File: src/rtl/riscv_pkg.sv
// rtl/riscv_pkg.sv - shared widths, funct3 codes and state type for the memory-access stage
package riscv_pkg;
  localparam int XLEN       = 32;
  localparam int BYTE_LANES = XLEN / 8;

  localparam logic [2:0] F3_LB  = 3'd0;
  localparam logic [2:0] F3_LH  = 3'd1;
  localparam logic [2:0] F3_LW  = 3'd2;
  localparam logic [2:0] F3_LBU = 3'd4;
  localparam logic [2:0] F3_LHU = 3'd5;
  localparam logic [2:0] F3_SB  = 3'd0;
  localparam logic [2:0] F3_SH  = 3'd1;
  localparam logic [2:0] F3_SW  = 3'd2;

  typedef enum logic [1:0] {IDLE, REQ, RESP, DONE} mem_state_t;
endpackage

File: src/rtl/load_align.sv
// rtl/load_align.sv - shifts a read word down to the addressed lane and sign/zero extends it
module load_align
  import riscv_pkg::*;
(
  input  logic [XLEN-1:0] rdata,
  input  logic [1:0]      offset,
  input  logic [2:0]      funct3,
  output logic [XLEN-1:0] value
);
  logic [XLEN-1:0] shifted;

  always_comb begin
    shifted = rdata >> {offset, 3'b000};
    case (funct3)
      F3_LB:   value = {{(XLEN-8){shifted[7]}}, shifted[7:0]};
      F3_LH:   value = {{(XLEN-16){shifted[15]}}, shifted[15:0]};
      F3_LW:   value = rdata;
      F3_LBU:  value = {{(XLEN-8){1'b0}}, shifted[7:0]};
      F3_LHU:  value = {{(XLEN-16){1'b0}}, shifted[15:0]};
      default: value = shifted;
    endcase
  end
endmodule

File: src/rtl/mem_access_stage.sv
// rtl/mem_access_stage.sv - MEM pipeline stage: data-bus transaction, store lane steering, load extraction
module mem_access_stage
  import riscv_pkg::*;
(
  input  logic                  clk,
  input  logic                  rst_n,
  input  logic                  in_valid,
  input  logic [XLEN-1:0]       alu_result,
  input  logic [XLEN-1:0]       store_data,
  input  logic [2:0]            funct3,
  input  logic                  mem_read,
  input  logic                  mem_write,
  input  logic                  reg_write,
  input  logic [4:0]            rd,
  output logic                  stall,
  output logic                  out_valid,
  output logic [XLEN-1:0]       out_result,
  output logic [4:0]            out_rd,
  output logic                  out_reg_write,
  output logic                  out_misaligned,
  output logic                  dmem_req_valid,
  input  logic                  dmem_req_ready,
  output logic [XLEN-1:0]       dmem_addr,
  output logic                  dmem_we,
  output logic [BYTE_LANES-1:0] dmem_be,
  output logic [XLEN-1:0]       dmem_wdata,
  input  logic                  dmem_rsp_valid,
  input  logic [XLEN-1:0]       dmem_rdata
);
  mem_state_t            state_q, state_d;
  logic [XLEN-1:0]       addr_q, addr_d;
  logic [2:0]            f3_q, f3_d;
  logic                  is_load_q, is_load_d;
  logic [4:0]            rd_q, rd_d;
  logic                  rw_q, rw_d;
  logic                  req_valid_q, req_valid_d;
  logic                  we_q, we_d;
  logic [BYTE_LANES-1:0] be_q, be_d;
  logic [XLEN-1:0]       wdata_q, wdata_d;
  logic                  out_valid_q, out_valid_d;
  logic [XLEN-1:0]       out_result_q, out_result_d;
  logic [4:0]            out_rd_q, out_rd_d;
  logic                  out_rw_q, out_rw_d;
  logic                  out_mis_q, out_mis_d;

  logic                  is_mem, bad_f3, misaligned;
  logic [BYTE_LANES-1:0] be_new;
  logic [XLEN-1:0]       wdata_new, load_value;

  load_align u_load_align (
    .rdata  (dmem_rdata),
    .offset (addr_q[1:0]),
    .funct3 (f3_q),
    .value  (load_value)
  );

  // Decode of the incoming access; only consumed while IDLE.
  always_comb begin
    is_mem     = mem_read | mem_write;
    bad_f3     = mem_write ? (funct3 >= 3'd3) : ((funct3 == 3'd3) || (funct3 >= 3'd6));
    misaligned = ((funct3[1:0] == 2'b01) && alu_result[0]) ||
                 ((funct3[1:0] == 2'b10) && (alu_result[1:0] != 2'b00));
    case (funct3[1:0])
      2'b00: begin
        be_new    = 4'b0001 << alu_result[1:0];
        wdata_new = {4{store_data[7:0]}};
      end
      2'b01: begin
        be_new    = 4'b0011 << alu_result[1:0];
        wdata_new = {2{store_data[15:0]}};
      end
      default: begin
        be_new    = 4'b1111;
        wdata_new = store_data;
      end
    endcase
  end

  always_comb begin
    state_d      = state_q;
    addr_d       = addr_q;
    f3_d         = f3_q;
    is_load_d    = is_load_q;
    rd_d         = rd_q;
    rw_d         = rw_q;
    req_valid_d  = req_valid_q;
    we_d         = we_q;
    be_d         = be_q;
    wdata_d      = wdata_q;
    out_valid_d  = 1'b0;
    out_result_d = out_result_q;
    out_rd_d     = out_rd_q;
    out_rw_d     = out_rw_q;
    out_mis_d    = out_mis_q;
    stall        = 1'b0;

    case (state_q)
      IDLE: begin
        if (in_valid && !is_mem) begin
          out_valid_d  = 1'b1;
          out_result_d = alu_result;
          out_rd_d     = rd;
          out_rw_d     = reg_write;
          out_mis_d    = 1'b0;
        end else if (in_valid) begin
          stall     = 1'b1;
          addr_d    = alu_result;
          f3_d      = funct3;
          is_load_d = mem_read;
          rd_d      = rd;
          rw_d      = reg_write;
          if (bad_f3 || misaligned) begin
            // Faulting access completes without touching the bus.
            state_d      = DONE;
            out_valid_d  = 1'b1;
            out_result_d = alu_result;
            out_rd_d     = rd;
            out_rw_d     = 1'b0;
            out_mis_d    = 1'b1;
          end else begin
            state_d     = REQ;
            req_valid_d = 1'b1;
            we_d        = mem_write;
            be_d        = be_new;
            wdata_d     = mem_write ? wdata_new : '0;
          end
        end
      end
      REQ: begin
        stall = 1'b1;
        if (dmem_req_ready) begin
          req_valid_d = 1'b0;
          if (is_load_q) begin
            state_d = RESP;
          end else begin
            state_d      = DONE;
            out_valid_d  = 1'b1;
            out_result_d = addr_q;
            out_rd_d     = rd_q;
            out_rw_d     = rw_q;
            out_mis_d    = 1'b0;
          end
        end
      end
      RESP: begin
        stall = 1'b1;
        if (dmem_rsp_valid) begin
          state_d      = DONE;
          out_valid_d  = 1'b1;
          out_result_d = load_value;
          out_rd_d     = rd_q;
          out_rw_d     = rw_q;
          out_mis_d    = 1'b0;
        end
      end
      default: state_d = IDLE;
    endcase
  end

  always_ff @(posedge clk or negedge rst_n) begin
    if (!rst_n) begin
      state_q      <= IDLE;
      addr_q       <= '0;
      f3_q         <= '0;
      is_load_q    <= 1'b0;
      rd_q         <= '0;
      rw_q         <= 1'b0;
      req_valid_q  <= 1'b0;
      we_q         <= 1'b0;
      be_q         <= '0;
      wdata_q      <= '0;
      out_valid_q  <= 1'b0;
      out_result_q <= '0;
      out_rd_q     <= '0;
      out_rw_q     <= 1'b0;
      out_mis_q    <= 1'b0;
    end else begin
      state_q      <= state_d;
      addr_q       <= addr_d;
      f3_q         <= f3_d;
      is_load_q    <= is_load_d;
      rd_q         <= rd_d;
      rw_q         <= rw_d;
      req_valid_q  <= req_valid_d;
      we_q         <= we_d;
      be_q         <= be_d;
      wdata_q      <= wdata_d;
      out_valid_q  <= out_valid_d;
      out_result_q <= out_result_d;
      out_rd_q     <= out_rd_d;
      out_rw_q     <= out_rw_d;
      out_mis_q    <= out_mis_d;
    end
  end

  assign out_valid      = out_valid_q;
  assign out_result     = out_result_q;
  assign out_rd         = out_rd_q;
  assign out_reg_write  = out_rw_q;
  assign out_misaligned = out_mis_q;
  assign dmem_req_valid = req_valid_q;
  assign dmem_addr      = {addr_q[XLEN-1:2], 2'b00};
  assign dmem_we        = we_q;
  assign dmem_be        = be_q;
  assign dmem_wdata     = wdata_q;
endmodule

File: config.mk
export PLATFORM = asap7
export DESIGN_NAME = mem_access_stage
export DESIGN_NICKNAME = d
export VERILOG_FILES = /design/src/rtl/riscv_pkg.sv /design/src/rtl/load_align.sv /design/src/rtl/mem_access_stage.sv
export SDC_FILE = /design/constraint.sdc
export NUM_CORES = 1
export LEC_CHECK = 0
export BUFFER_PORTS_ARGS = -buffer_cell BUFx2_ASAP7_75t_R
export CORE_MARGIN = 1.5
export CORE_UTILIZATION = 56
export CORNER = TC
export CTS_CLUSTER_SIZE = 8
export DETAILED_ROUTE_END_ITERATION = 16
export PLACE_DENSITY = 0.83
export SLEW_MARGIN = 5
export SYNTH_ARGS = -nofsm -noshare
export SYNTH_HDL_FRONTEND = slang
export SYNTH_SLANG_ARGS = --single-unit
File: constraint.sdc
# times in ps, capacitances in fF
create_clock -name clk -period 340 [get_ports clk]
set_input_delay 17 -clock clk [delete_from_list [all_inputs] [get_ports clk]]
set_output_delay 17 -clock clk [all_outputs]
set_load 2 [all_outputs]
==> flow_summary.toml, run 1 <==
[status]
outcome = "finished clean"

[global_route]
grt_overflow = 0
grt_pass1_wl_um = 5250
track_usage = 0.127
grt_pass1_vias = 9901
grt_max_degree = 101

[routing]
viasPerCell = 7.23
drt-wirelength-per-cell_um = 2.23
drt-total-wl_um = 3390
vias = 11000
first_pass_iters = 4
drc_errors = 0
antenna_left = 0
initialDrtViolationCount = 275

[worst_setup_path]
cp.arrival_ps = 310
required_ps = 323
path_class = "reg -> out"
cp-end-kind = "output port"
r2r_slack_ps = 15
crit_path_max_fanout = 34
startpoint_type = "register"

[clocking]
cts_tree = "built"
cts.sinks = 122
root_buffer = "BUFx4"
insertion_delay_ps = 83
cts-buffers-inserted = 17
clkSlewWorstSetupHoldPaths_ps = 14
htree_levels = 4
clockBufferDepth = 2

[sta]
tightest_slew_ps = 187
period_needed_ps = 327
maxSlewHeadroom = 0.415
post-route-period-util = 0.962
final_hold_viol_count = 0
finalClockSkew_ps = 4.83
fmax_ghz = 3.06
setup_viol = 0
fin_ws_ps = 12.8
setup_tns_ps = 0
slew_viol_final = 0

[synth]
yosysWarnings = 1
synthArstFlopShare = 1.00
synth_area_per_cell_um2 = 0.133
synth.area.top_cells = "DFFASRHQNx1 (38%), AO21x1 (9.3%), AND2x2 (7.0%)"
synth_top_area_share = 0.383
ys.flop_type = "DFFASRHQNx1"
ys_ff_latch = 122
yosys.cell_types.count = 38
synth_area_leader_cell = "DFFASRHQNx1"
syn_inst = 909
netlist_area_um2 = 121
seq_area_frac_synth = 0.383

[placement]
placed_cell_area_um2 = 140
io_buffers = 220
post-place-ws_ps = 23.4
dp_cells = 1283
place_hpwl_um = 2290
gp_congestion = 0.575

[final_layout]
diodes = 0
mostFrequentLayoutCells = "BUFx2 (424), AO21x1 (129), INVx1 (127), DFFASRHQNx1 (122), TIEHIx1 (122)"
layout.cells.non_filler = 1517
drive_above_1_share = 0.502
stdcell_area_um2 = 160
layout.nets = 1514
nFillCells = 926
area_growth_pct = 32.3
final_common_cell = "BUFx2"

[pwr]
leakagePower_uw = 0.119
total_power_uw = 3040
power_density_mw_per_mm2 = 19000
peakVddDrop_mv = 7.69

[min_path]
hp-class = "in -> reg"

[die]
fp.dieW_um = 17.7
die_h_um = 17.7
dieArea_um2 = 313
core-area_um2 = 209
num_rows = 53
start_util = 0.577
pin_count = 223

[flow_run]
maxCapViolCount = 0
==> power breakdown <==
part           internal (uW)  switching (uW)  leakage, uW
Sequential               702             113       0.0209
Combinational            837             943       0.0913
Clock                    271             176      0.00698
==> synthesized netlist by cell type, drive strengths merged, types with 2 or more instances <==
cell type	number
NAND2	30
INV	129
BUF	102
AO22	28
AO222	5
AO31	23
OA21	34
AND3	50
AND4	4
AO21	133
OA211	18
AOI22	57
NOR2	14
AO32	2
DFFASRHQN	122
OAI21	12
OR4	2
OR3	12
AO211	4
AND5	2
OR2	10
AOI21	12
AND2	97
==> worst max-delay path, stage by stage (launching register included) <==
cell and delay [ps]:
DFFASRHQNx1 71, AND3x2 42, OA21x2 30, BUFx10 29, OR2x2 29, BUFx2 21
==> what timing repair did <==
item / 4_1_cts / 5_1_grt
setup buffers: 2 / 0
pin swaps: 1 / 0
hold buffers: 197 / 7
hold endpoints to repair: 137 / 7
resized for setup: 6 / 2
endpoints found under the setup margin: 1 / 1
==> flip-flops by register name (all words and copies together) (netlist names), 2 cells and up <==
signal,count
f3_q,3
out_result,32
dmem_be,4
dmem_wdata,32
addr_q,32
rd_q,5
state_q,2
out_rd,5
==> worst paths after layout <==
kind | end | cells after the start | startpoint
worst max-delay path | stall | 5 | state_q[1]
worst min-delay path | out_result[0] | 5 | dmem_rdata[0]
min in group asynchronous | out_result[2] | 5 | rst_n
worst max register to register | out_result[28] | 5 | addr_q[1]
worst min register to register | out_result[31] | 1 | out_result[31]
max in group asynchronous | addr_q[15] | 5 | rst_n
==> cells by family (layout without fill, tap and decap cells) <==
family | after synthesis | count (layout) | synth area share
AO/OA/AOI/OAI | 331 | 331 | 0.333
XOR/XNOR | 1 | 1 | 0.00133
buffers and inverters | 231 | 611 | 0.117
flip-flops | 122 | 122 | 0.383
other | 2 | 124 | 0.000724
AND/OR/NAND/NOR | 222 | 222 | 0.165
==> final cells by class <==
cell class / instances / area [um2] / area share
Sequential cell: 122 / 46.2 / 0.289
Timing Repair Buffer: 454 / 34.1 / 0.214
Tie cell: 124 / 5.42 / 0.0339
Multi-Input combinational cell: 554 / 60.4 / 0.378
Inverter: 129 / 5.67 / 0.0355
Tap cell: 106 / 3.09 / 0.0193
Clock buffer: 23 / 4.40 / 0.0276
Clock inverter: 5 / 0.423 / 0.00265
==> layer usage <==
metal / track usage / wire length [um] / up-vias
M2: 0.282 / 1050 / 5780
M7: 0 / 0 / -
M4: 0.0391 / 501 / 180
M1: - / - / 3927
M3: 0.257 / 1660 / 1085
M5: 0.0437 / 174 / 0
M6: 0 / 0 / 0
==> metrics by stage <==
stage / utilization / hold slack (ps)
final: 0.763 / 1.88
after global routing: 0.763 / 0.0712
after CTS: 0.760 / 0.206
after detailed placement: 0.667 / 26.3
after global placement: 0.667 / 25.6
after floorplan: - / -4.16
No activity file was read; power rests on OpenSTA's default activity.
==> run 2: changes to the inputs <==
- SYNTH_HIERARCHICAL: not set -> 1
- SYNTH_MINIMUM_KEEP_SIZE: not set -> 0
==> run 2 against run 1 <==
The flow now finishes with violations (setup timing). Critical path depth up 1. Sequential power up 1%. Synthesized cell count grew 7.6%. Clock power up 4%. Worst hold slack improved by 2.1 ps. Core utilization down 0.10 points. Final area grew 2.1%. Power up 7.5%. Non-clock buffer count up 6. Register-to-register slack got worse by 19 ps. Sequential share of layout area shrank 0.60 points. Via count up 5.1%. Critical path type is now reg -> reg. Largest cell class unchanged.
==> flow_summary.toml, run 2 <==
[die]
start_util = 0.567
pin_count = 223
fp.dieW_um = 17.7
die_h_um = 17.7
num_rows = 54
dieArea_um2 = 314
core-area_um2 = 214

[routing]
drt-wirelength-per-cell_um = 2.26
viasPerCell = 7.23
initialDrtViolationCount = 281
first_pass_iters = 4
drt-total-wl_um = 3600
dr_wl_m3_um = 1750
m2_length_um = 1120
antenna_left = 0
vias = 11500
wl_m4_um = 550
drc_errors = 0

[synth]
ys_ff_latch = 122
ys.flop_type = "DFFASRHQNx1"
synth_area_per_cell_um2 = 0.124
yosys-top-cells-count = "INVx1 (178), DFFASRHQNx1 (122), AO21x1 (97)"
seq_area_frac_synth = 0.381
yosys.cell_types.count = 36
synth_area_leader_cell = "DFFASRHQNx1"
syn_inst = 978
yosysMostFrequentCell = "INVx1"
synth_top_area_share = 0.381
netlist_area_um2 = 121
synthArstFlopShare = 1.00
yosysWarnings = 33
synth.area.top_cells = "DFFASRHQNx1 (38%), OA211x2 (7.2%), AO21x1 (7.0%)"

[placement]
dp_cells = 1368
place_hpwl_um = 2410
io_buffers = 220
placed_cell_area_um2 = 143
gp_congestion = 0.652

[pwr]
peakVddDrop_mv = 7.10
leakagePower_uw = 0.121
power_density_mw_per_mm2 = 20000

[sta]
finalClockSkew_ps = 5.58
period_needed_ps = 344
final_hold_viol_count = 0
setup_viol = 6
maxSlewHeadroom = 0.429
tightest_slew_ps = 183
rsz0062_at_grt = "yes"
slew_viol_final = 0
post-route-period-util = 1.01
fin_ws_ps = -4.22
fmax_ghz = 2.91

[clocking]
cts_tree = "built"
cts-buffers-inserted = 17
insertion_delay_ps = 84
clockBufferDepth = 2
htree_levels = 4
cts.sinks = 122
clkSlewWorstSetupHoldPaths_ps = 16
root_buffer = "BUFx4"

[final_layout]
final_common_cell = "BUFx2"
area_growth_pct = 34.5
stdcell_area_um2 = 163
final_core_util = 0.762
layout.cells.non_filler = 1595
mostFrequentLayoutCells = "BUFx2 (404), INVx1 (173), DFFASRHQNx1 (122), TIEHIx1 (122), AO21x1 (97)"
drive_above_1_share = 0.487
diodes = 0
layout.nets = 1586

[global_route]
track_usage = 0.134
use_m2 = 0.289
top_usage_layer = "M2"
grt_max_degree = 92
grt_pass1_vias = 10500
grt_use_m3 = 0.273
grt_overflow = 0
grt_pass1_wl_um = 5510
m4_usage = 0.0470

[worst_setup_path]
critPathTopFamily = "simple AND/OR/NAND/NOR gates"
path_class = "reg -> reg"
startpoint_type = "register"
required_ps = 401
crit_path_max_incr_delay_ps = 65
cp_cell_sequence = "BUFx3, BUFx10, OR2x2, OA211x2, OR5x1, OAI21x1"
cp-end-kind = "register"
crit_path_max_fanout = 91
cp_num_buf_inv = 2
cp.arrival_ps = 405
slowest_stage = "DFFASRHQNx1"

[status]
outcome = "finished, violations left"
violations = "setup timing"

[min_path]
hp-class = "in -> async"

[flow_run]
maxCapViolCount = 0
-- run 2: cell count changes in the layout (fill, tap and decap cells not counted), moves of 17 or more --
cell     change
AND3x1      -41
OR2x2       +26
OA21x2      -17
OAI21x1     +21
INVx1       +46
AO22x2      -22
AO22x1      +31
AO21x1      -32
AOI22x1     -57
NAND2x1     +18
BUFx2       -20
AO31x2      -23
OR5x1       +32
OA211x2     +57
-- run 2: through the flow --
step           setup slack [ps]  TNS, ps  total power, uW  hold slack (ps)
2_1_floorplan              2.38        0             2300            -4.16
6_report                  -4.22    -7.69             3270             4.00
3_5_place_dp              -11.1     -176             2670             42.0
5_1_grt                   -6.10    -79.1             3370            0.223
4_1_cts                    1.20        0             3220            0.236
3_3_place_gp              -8.14    -95.3             2660             41.6
-- run 2: final timing paths --
kind,slack (ps),from,cells after the start,end
min,4,rst_n,5,out_rd[2]
min reg2reg,56,out_result[23],1,out_result[23]
min in group clk,4,alu_result[0],4,addr_q[0]
max,-4,state_q[0],6,out_result[24]
max in group asynchronous,252,rst_n,5,addr_q[12]
max reg2reg,-4,state_q[0],6,out_result[24]
-- run 2: kinds of logic (layout without fill, tap and decap cells) --
| logic type | Yosys count | count (layout) | synth area share |
|---|---|---|---|
| AO/OA/AOI/OAI | 313 | 314 | 0.290 |
| buffers and inverters | 287 | 673 | 0.134 |
| AND/OR/NAND/NOR | 253 | 253 | 0.193 |
| flip-flops | 122 | 122 | 0.381 |
| other | 2 | 124 | 0.000721 |
| XOR/XNOR | 1 | 1 | 0.00132 |
-- run 2: worst min-delay path, stage by stage --
cell	delay, ps
BUFx2	13
BUFx2	15
BUFx2	16
BUFx3	22
BUFx6f	30
-- run 2: repair_timing --
| item | in CTS | in global routing |
|---|---|---|
| gates resized for setup | 8 | 9 |
| setup buffers | 3 | 5 |
| endpoints found under the hold margin | 154 | 1 |
| hold buffers | 184 | 1 |
| pin swaps | 1 | 2 |
| endpoints found under the setup margin | 27 | 27 |
| gates cloned | 0 | 2 |
-- run 2: metal layers --
layer | up-vias | share of wire
M7 | - | 0
M6 | 0 | 0
M5 | 0 | 0.052
M4 | 202 | 0.15
M3 | 1214 | 0.49
M2 | 5957 | 0.31
M1 | 4163 | -
-- run 2: layout make-up --
class / instances / area [um2]
multi-input combinational: 568 / 59.0
fill: 1046 / 51.0
sequential: 122 / 46.2
timing repair buffer: 460 / 35.5
inverter: 180 / 8.00
tie: 124 / 5.42
clock buffer: 19 / 3.75
tap: 108 / 3.15
clock inverter: 13 / 1.97
timing repair inverter: 1 / 0.0583
-- run 2: report_power, final --
part           internal (uW)  switching (uW)  leakage [uW]  total, uW
Sequential               700             124        0.0205        825
Clock                    251             212       0.00722        462
Combinational            989             995        0.0935       1980
